## config.mk

```make
export PLATFORM = asap7
export DESIGN_NAME = riscv_lsu
export DESIGN_NICKNAME = d
export VERILOG_FILES = /design/src/rtl/riscv_lsu.sv
export SDC_FILE = /design/constraint.sdc
export NUM_CORES = 1
export LEC_CHECK = 0
export ABC_AREA = 0
export BUFFER_PORTS_ARGS = -buffer_cell BUFx2_ASAP7_75t_R
export CORE_MARGIN = 2
export CORE_UTILIZATION = 25
export CORNER = WC
export DETAILED_ROUTE_END_ITERATION = 10
export GPL_TIMING_DRIVEN = 0
export MAX_ROUTING_LAYER = M5
export SYNTH_ARGS = -nofsm -noshare
export SYNTH_HDL_FRONTEND = slang
export SYNTH_SLANG_ARGS = --single-unit
```

## constraint.sdc

```tcl
# times in ps, capacitances in fF
create_clock -name clk_i -period 720 [get_ports clk_i]
set_clock_uncertainty 5 [all_clocks]
set_input_delay 144 -clock clk_i [delete_from_list [all_inputs] [get_ports clk_i]]
set_output_delay 144 -clock clk_i [all_outputs]
set_load 2 [all_outputs]
```

## src/rtl/riscv_lsu.sv

```systemverilog
// riscv_lsu: load/store unit between the core data port and the data memory bus
//   clk_i, rst_ni (sync, active-low)
//   core_req_i/core_we_i/core_size_i/core_addr_i/core_wd_i : access from core
//   core_rd_o (extended load data), core_stall_o, misalign_o
//   mem_req_o/mem_we_o/mem_be_o/mem_addr_o/mem_wd_o : memory request
//   mem_rd_i/mem_ready_i : memory response
//   Optional macro RISCV_LSU_MISALIGN_CHECK_EN: trap misaligned H/W accesses
module riscv_lsu (
  input  logic        clk_i,
  input  logic        rst_ni,
  input  logic        core_req_i,
  input  logic        core_we_i,
  input  logic [2:0]  core_size_i,
  input  logic [31:0] core_addr_i,
  input  logic [31:0] core_wd_i,
  output logic [31:0] core_rd_o,
  output logic        core_stall_o,
  output logic        misalign_o,
  output logic        mem_req_o,
  output logic        mem_we_o,
  output logic [3:0]  mem_be_o,
  output logic [31:0] mem_addr_o,
  output logic [31:0] mem_wd_o,
  input  logic [31:0] mem_rd_i,
  input  logic        mem_ready_i
);
  typedef enum logic [1:0] {IDLE, BUSY, DONE} state_t;
  state_t      state_q;
  logic [1:0]  off_q;
  logic [2:0]  size_q;
  logic        we_q;
  logic [31:0] wd_q;
  logic [29:0] waddr_q;
  logic [31:0] rd_q;
  logic        idle, busy, is_b, is_h, uns, mis, active, we;
  logic [1:0]  off;
  logic [2:0]  size;
  logic [31:0] wd, lane, ext;
  logic [29:0] waddr;
  logic [3:0]  be;
  // In IDLE the access is taken straight from the core; afterwards from the captured copy
  assign idle  = state_q == IDLE;
  assign busy  = state_q == BUSY;
  assign off   = idle ? core_addr_i[1:0]  : off_q;
  assign size  = idle ? core_size_i       : size_q;
  assign we    = idle ? core_we_i         : we_q;
  assign wd    = idle ? core_wd_i         : wd_q;
  assign waddr = idle ? core_addr_i[31:2] : waddr_q;
  // size[1:0]: 00 = B/BU, 01 = H/HU, 1x = W (sizes 3, 6, 7 fold into W)
  assign is_b = size[1:0] == 2'b00;
  assign is_h = size[1:0] == 2'b01;
  assign uns  = size[2] & ~size[1];
`ifdef RISCV_LSU_MISALIGN_CHECK_EN
  logic mis_q;
  assign mis = (is_h & off[0]) | (~is_b & ~is_h & |off);
  assign misalign_o = mis_q;
  always_ff @(posedge clk_i)
    if (!rst_ni) mis_q <= 1'b0;
    else mis_q <= idle & core_req_i & mis;
`else
  assign mis = 1'b0;
  assign misalign_o = 1'b0;
`endif
  assign be   = is_b ? 4'b0001 << off : is_h ? 4'b0011 << {off[1], 1'b0} : 4'b1111;
  assign lane = is_b ? mem_rd_i >> {off, 3'b000} : mem_rd_i >> {off[1], 4'b0000};
  assign ext  = is_b ? {{24{~uns & lane[7]}}, lane[7:0]} :
                is_h ? {{16{~uns & lane[15]}}, lane[15:0]} : mem_rd_i;
  // The memory side is quiet unless a real (aligned) request is in flight
  assign active       = rst_ni & (idle ? core_req_i & ~mis : busy);
  assign core_stall_o = rst_ni & (idle ? core_req_i : busy);
  assign mem_req_o    = active;
  assign mem_we_o     = active & we;
  assign mem_be_o     = active ? be : 4'b0000;
  assign mem_addr_o   = active ? {waddr, 2'b00} : 32'h0;
  assign mem_wd_o     = active ? (is_b ? {4{wd[7:0]}} : is_h ? {2{wd[15:0]}} : wd) : 32'h0;
  assign core_rd_o    = rd_q;
  always_ff @(posedge clk_i)
    if (!rst_ni) begin
      state_q <= IDLE;
      off_q   <= '0;
      size_q  <= '0;
      we_q    <= 1'b0;
      wd_q    <= '0;
      waddr_q <= '0;
      rd_q    <= '0;
    end else begin
      if (active & mem_ready_i & ~we) rd_q <= ext;
      if (idle & core_req_i) begin
        off_q   <= core_addr_i[1:0];
        size_q  <= core_size_i;
        we_q    <= core_we_i;
        wd_q    <= core_wd_i;
        waddr_q <= core_addr_i[31:2];
      end
      state_q <= idle ? (core_req_i ? ((mem_ready_i | mis) ? DONE : BUSY) : IDLE) :
                 busy ? (mem_ready_i ? DONE : BUSY) : IDLE;
    end
endmodule

```

==> Word level (Yosys, flattened, before mapping) <==
Cells that the tools add are included.
{ "op_classes": {"n_addsub": 0, "multipliers": 0, "div_mod_pow": 0, "magnitude_cmp": 0, "eq_ne": 2, "shifts": 4, "n_mux": 20, "bitwise": 11, "n_reduce_logical": 2} }
{ "op_table": {"columns": ["op", "n"], "rows": [
  ["32-bit two-way mux", 7],
  ["32-bit by 5-bit >> shifter with 16-bit output", 2],
  ["30-bit two-way mux", 1],
  ["16-bit two-way mux", 1],
  ["4-bit two-way mux", 3],
  ["2-bit two-way mux", 5],
  ["1-bit AND", 8],
  ["2-bit by 1-bit equality test with 1-bit output (second input constant)", 2],
  ["2-bit logical NOT", 2],
  ["1-bit by 2-bit left shift with 4-bit output (first input constant)", 1],
  ["2-bit by 2-bit left shift with 4-bit output (first input constant)", 1],
  ["3-bit two-way mux", 1],
  ["1-bit inverter", 3],
  ["1-bit two-way mux", 2]
]} }
{ "totals": {"regBits": 102, "latchBits": 0, "ramBits": 0, "romBits": 0, "n_memories": 0} }

==> Longest topological paths before layout <==
{ "depth": {"depth_word": 8, "depth_mapped": 10, "depth_no_buf": 6} }

==> Worst setup path before layout <==
No wires, ideal clock.
{ "synth_timing": {"path_type": "register to output", "startpoint": "register state_q[1]", "endpoint": "output mem_addr_o[10]", "arrival_time_ps": 451.8, "path_slack_ps": 119.2, "path_stages_with_launch": 10, "path_buffers": 6, "cell_sequence": "DFFHQNx1 NAND2x2 BUFx12f BUFx12f BUFx3 BUFx3 BUFx3 NAND2x1 OA211x2 BUFx2"} }
{ "synth_between": {"elab_chain_len": 4, "word_cells_on_any_way": 6} }
{ "synth_rtl": {"columns": ["element", "line", "text"], "rows": [
  ["start: declaration", "28", "state_t state_q;"],
  ["start signal: assignment", "95", "state_q <= idle ? (core_req_i ? ((mem_ready_i | mis) ? DONE : BUSY) : IDLE) :"],
  ["2-bit by 1-bit equality test with 1-bit output or 2-bit logical NOT (tied branches)", "43, 42", null],
  ["1-bit two-way mux", "69", "assign active = rst_ni & (idle ? core_req_i & ~mis : busy);"],
  ["1-bit AND", "69", null],
  ["32-bit two-way mux (*)", "74", "assign mem_addr_o = active ? {waddr, 2'b00} : 32'h0;"],
  ["end: declaration", "22", "output logic [31:0] mem_addr_o,"]
]} }
Every way passes the cells marked *; elsewhere a longest branch is shown, timed or not.

==> Final worst setup path <==
{ "layout_timing": {"startpoint": "register state_q[0]", "endpoint": "output mem_wd_o[14]"} }
{ "layout_between": {"elab_chain_len": 5, "word_cells_on_any_way": 10} }
{ "layout_rtl": {"columns": ["element", "line", "text"], "rows": [
  ["2-bit logical NOT", "42", "assign idle = state_q == IDLE;"],
  ["32-bit two-way mux or 3-bit two-way mux (tied branches)", "47, 45", null],
  ["32-bit two-way mux or 2-bit logical NOT (tied branches)", "75, 50", null],
  ["32-bit two-way mux", "75", "assign mem_wd_o = active ? (is_b ? {4{wd[7:0]}} : is_h ? {2{wd[15:0]}} : wd) : 32'h0;"],
  ["32-bit two-way mux (*)", "75", null],
  ["end: declaration", "23", "output logic [31:0] mem_wd_o,"]
]} }
Marks and branches as above.

==> flow_summary.ini <==
[run_status]
status = finished, final reports clean

[pwr]
clockPowerShare_pct = 23.8
p_switching_mw = 0.121
swShare_pct = 31.2
p_leak_nw = 1770
power_frac_comb_pct = 37.1
power.total_mw = 0.388
seqPwrFrac_pct = 39.1
p_per_area_nw_per_um2 = 3020
power.internal_mw = 0.265
worst_ir_drop_vdd_mv = 1.91

[logic_synthesis]
synth_top_area_share_pct = 28.6
yosys-top-cells-count = BUFx2 (170), NAND2x1 (146), OA211x2 (145)
ys_types = 33
yosysWarnings = 1
synth_cells = 906
avgSynthCellArea_um2 = 0.115
ys_ff_latch = 102
async_flop_share_pct = 0
netlist_area_um2 = 104
yosysSeqAreaShare_pct = 28.6
synth_area_leaders = DFFHQNx1 (29%), OA211x2 (16%), NAND2x1 (12%)
synthFlopType = DFFHQNx1
synth_area_leader_cell = DFFHQNx1
yosysMostFrequentCell = BUFx2

[worst_setup_path]
cp_cell_sequence = NAND2x2, BUFx12f, OR3x1, OAI21x1, BUFx2, AND2x2, AO21x1, AND2x2, BUFx2
regToRegStartpoint = state_q[1]
rrSetupSlack_ps = 149
critPathArrivalTime_ps = 551
cpLargestDelayFamily = simple AND/OR/NAND/NOR gates
r2r-end = core_rd_o[13]
cp_slowest_cell = DFFHQNx1
ff2ff_path_depth = 11
critPathLaunchType = flip-flop
cp-end-kind = output port
critPathBufInv = 3
worstPathMaxFanout = 10
crit_type = reg -> out
max_stage_delay_ps = 105
worstPathRequired_ps = 571

[clock_tree]
cts.sinks = 102
clockBufferDepth = 2
cts_max_level = 3
cts_tree = built
cts.clk_slew.worst_paths_ps = 47
cts-root-buf = BUFx4
cts_buffers = 9
clk_latency_ps = 101

[sta]
slew_headroom_pct = 56.8
setup_viol_count_final = 0
hold_violations = 0
finalSetupTns_ps = 0
worst_pin_slew_ps = 138
grt_setup_unrepaired = false
finalCritPeriodShare_pct = 97.2
period_minus_slack_ps = 700
max_clock_freq_ghz = 1.43
finalHoldWorstSlack_ps = 66.0
drv_slew = 0
layout_setup_ws_ps = 20.4

[detailed_routing]
wl_m3_um = 1540
wl_m4_um = 444
wl_per_cell_um = 2.70
drcViolationCount = 0
num_vias = 8940
drt_iter0_drc = 245
first_pass_iters = 3
wl_um = 3490
ant_nets = 0
m2_length_um = 1340
via_per_inst = 6.92

[grt]
track_usage_pct = 8.86
grt_pass1_wl_um = 4910
grt_max_degree = 17
grt_pass1_vias = 8020
grt_overflow = 0

[placement]
io_buffer_count = 204
dpl-instance-area_um2 = 123
dp_worst_setup_slack_ps = 44.1
numPlacedInstances = 1260
hpwlAfterDp_um = 2760
gp_congestion = 0.620

[final_layout]
fin_util_pct = 31.6
final_cells = 1291
fin_area_um2 = 128
fin_nets = 1242
diodes = 0
synthToLayoutAreaGrowth_pct = 23.1
drive_gt1_share_pct = 63.8
n_fill_cell = 1998

[die]
std_cell_rows = 74
die_area_um2 = 596
floorplan.initialDensity_pct = 25.7
fp.coreArea_um2 = 406
die_w_um = 24.4
die_h_um = 24.4
ios = 208

[hold_path]
hold_start = mem_ready_i
hp-class = in -> reg
hold_path_end = state_q[1]
whs_path_depth = 2

[job]
maxCapViolCount = 0
[sequential cells by signal, summed over array words and instances, names as in the netlist]
register / cells
core_rd_o: 32
wd_q: 32
waddr_q: 30
size_q: 3
off_q: 2
state_q: 2
we_q: 1
[cell usage in the layout, fill, tap and decap left out, types with 3 or more instances in the layout]
cell / netlist / final
BUFx2: 170 / 375
NAND2x1: 146 / 146
OA211x2: 145 / 145
DFFHQNx1: 102 / 102
AND2x2: 69 / 69
OA21x2: 52 / 52
INVx1: 42 / 41
OR3x1: 41 / 41
AND3x1: 29 / 29
AO21x1: 24 / 23
BUFx6f: 12 / 19
BUFx3: 13 / 18
OR2x2: 10 / 10
AO32x1: 9 / 9
BUFx4: 0 / 9
OR4x1: 7 / 7
AO31x2: 6 / 6
BUFx12f: 2 / 5
NOR2x1: 5 / 4
OAI21x1: 3 / 3
AND4x2: 3 / 3
TIELOx1: 1 / 3
[per-layer routing]
layer,track usage [%],vias to the layer above,part of all wire [%]
M7,-,-,0
M6,-,0,0
M5,2.16,0,4.8
M4,3.47,109,13
M3,12.7,568,44
M2,15.0,4804,38
M1,-,3459,-
[worst max-delay path by stage]
stage               start             end  cells after the start  slack, ps
2_1_floorplan  state_q[1]  mem_addr_o[10]                      9        119
3_3_place_gp   state_q[1]   mem_addr_o[8]                     10         43
3_5_place_dp   state_q[1]   mem_addr_o[8]                     10         44
4_1_cts        state_q[0]    mem_wd_o[28]                      9       0.05
5_1_grt        state_q[1]    mem_wd_o[23]                     10        0.7
6_report       state_q[0]    mem_wd_o[14]                      9         20
[final cells by class]
| cell class | instances | area, um^2 | area share (%) |
|---|---|---|---|
| clock inverter | 2 | 0.394 | 0.307 |
| buffer | 196 | 16.8 | 13.1 |
| sequential | 102 | 29.7 | 23.2 |
| inverter | 42 | 1.85 | 1.44 |
| tie | 3 | 0.131 | 0.102 |
| clock buffer | 14 | 2.06 | 1.60 |
| multi-input combinational | 564 | 56.8 | 44.3 |
| tap | 148 | 4.32 | 3.37 |
| timing repair buffer | 220 | 16.1 | 12.6 |
[repair_timing]
item | in CTS | in global routing
gates resized for setup | 28 | 10
setup endpoints to repair | 61 | 56
pin swaps | 1 | 3
hold buffers | 0 | 0
setup buffers | 5 | 11
[cells by family (layout without fill, tap and decap cells)]
family                 after synthesis  after routing  synth area share (%)
and+or+nand+nor                    317            317                  27.1
AOI/OAI and AO/OA                  247            247                  27.3
buffers and inverters              239            474                  16.9
DFF                                102            102                  28.6
other                                1              3                0.0420
[power by group through the flow]
stage | registers, mW | clock network, mW | logic, mW
6_report | 0.151 | 0.0923 | 0.144
5_1_grt | 0.152 | 0.0982 | 0.151
4_1_cts | 0.151 | 0.0942 | 0.142
3_5_place_dp | 0.157 | 0 | 0.139
3_3_place_gp | 0.157 | 0 | 0.139
2_1_floorplan | 0.156 | 0 | 0.104
No activity file was read; power rests on OpenSTA's default activity.
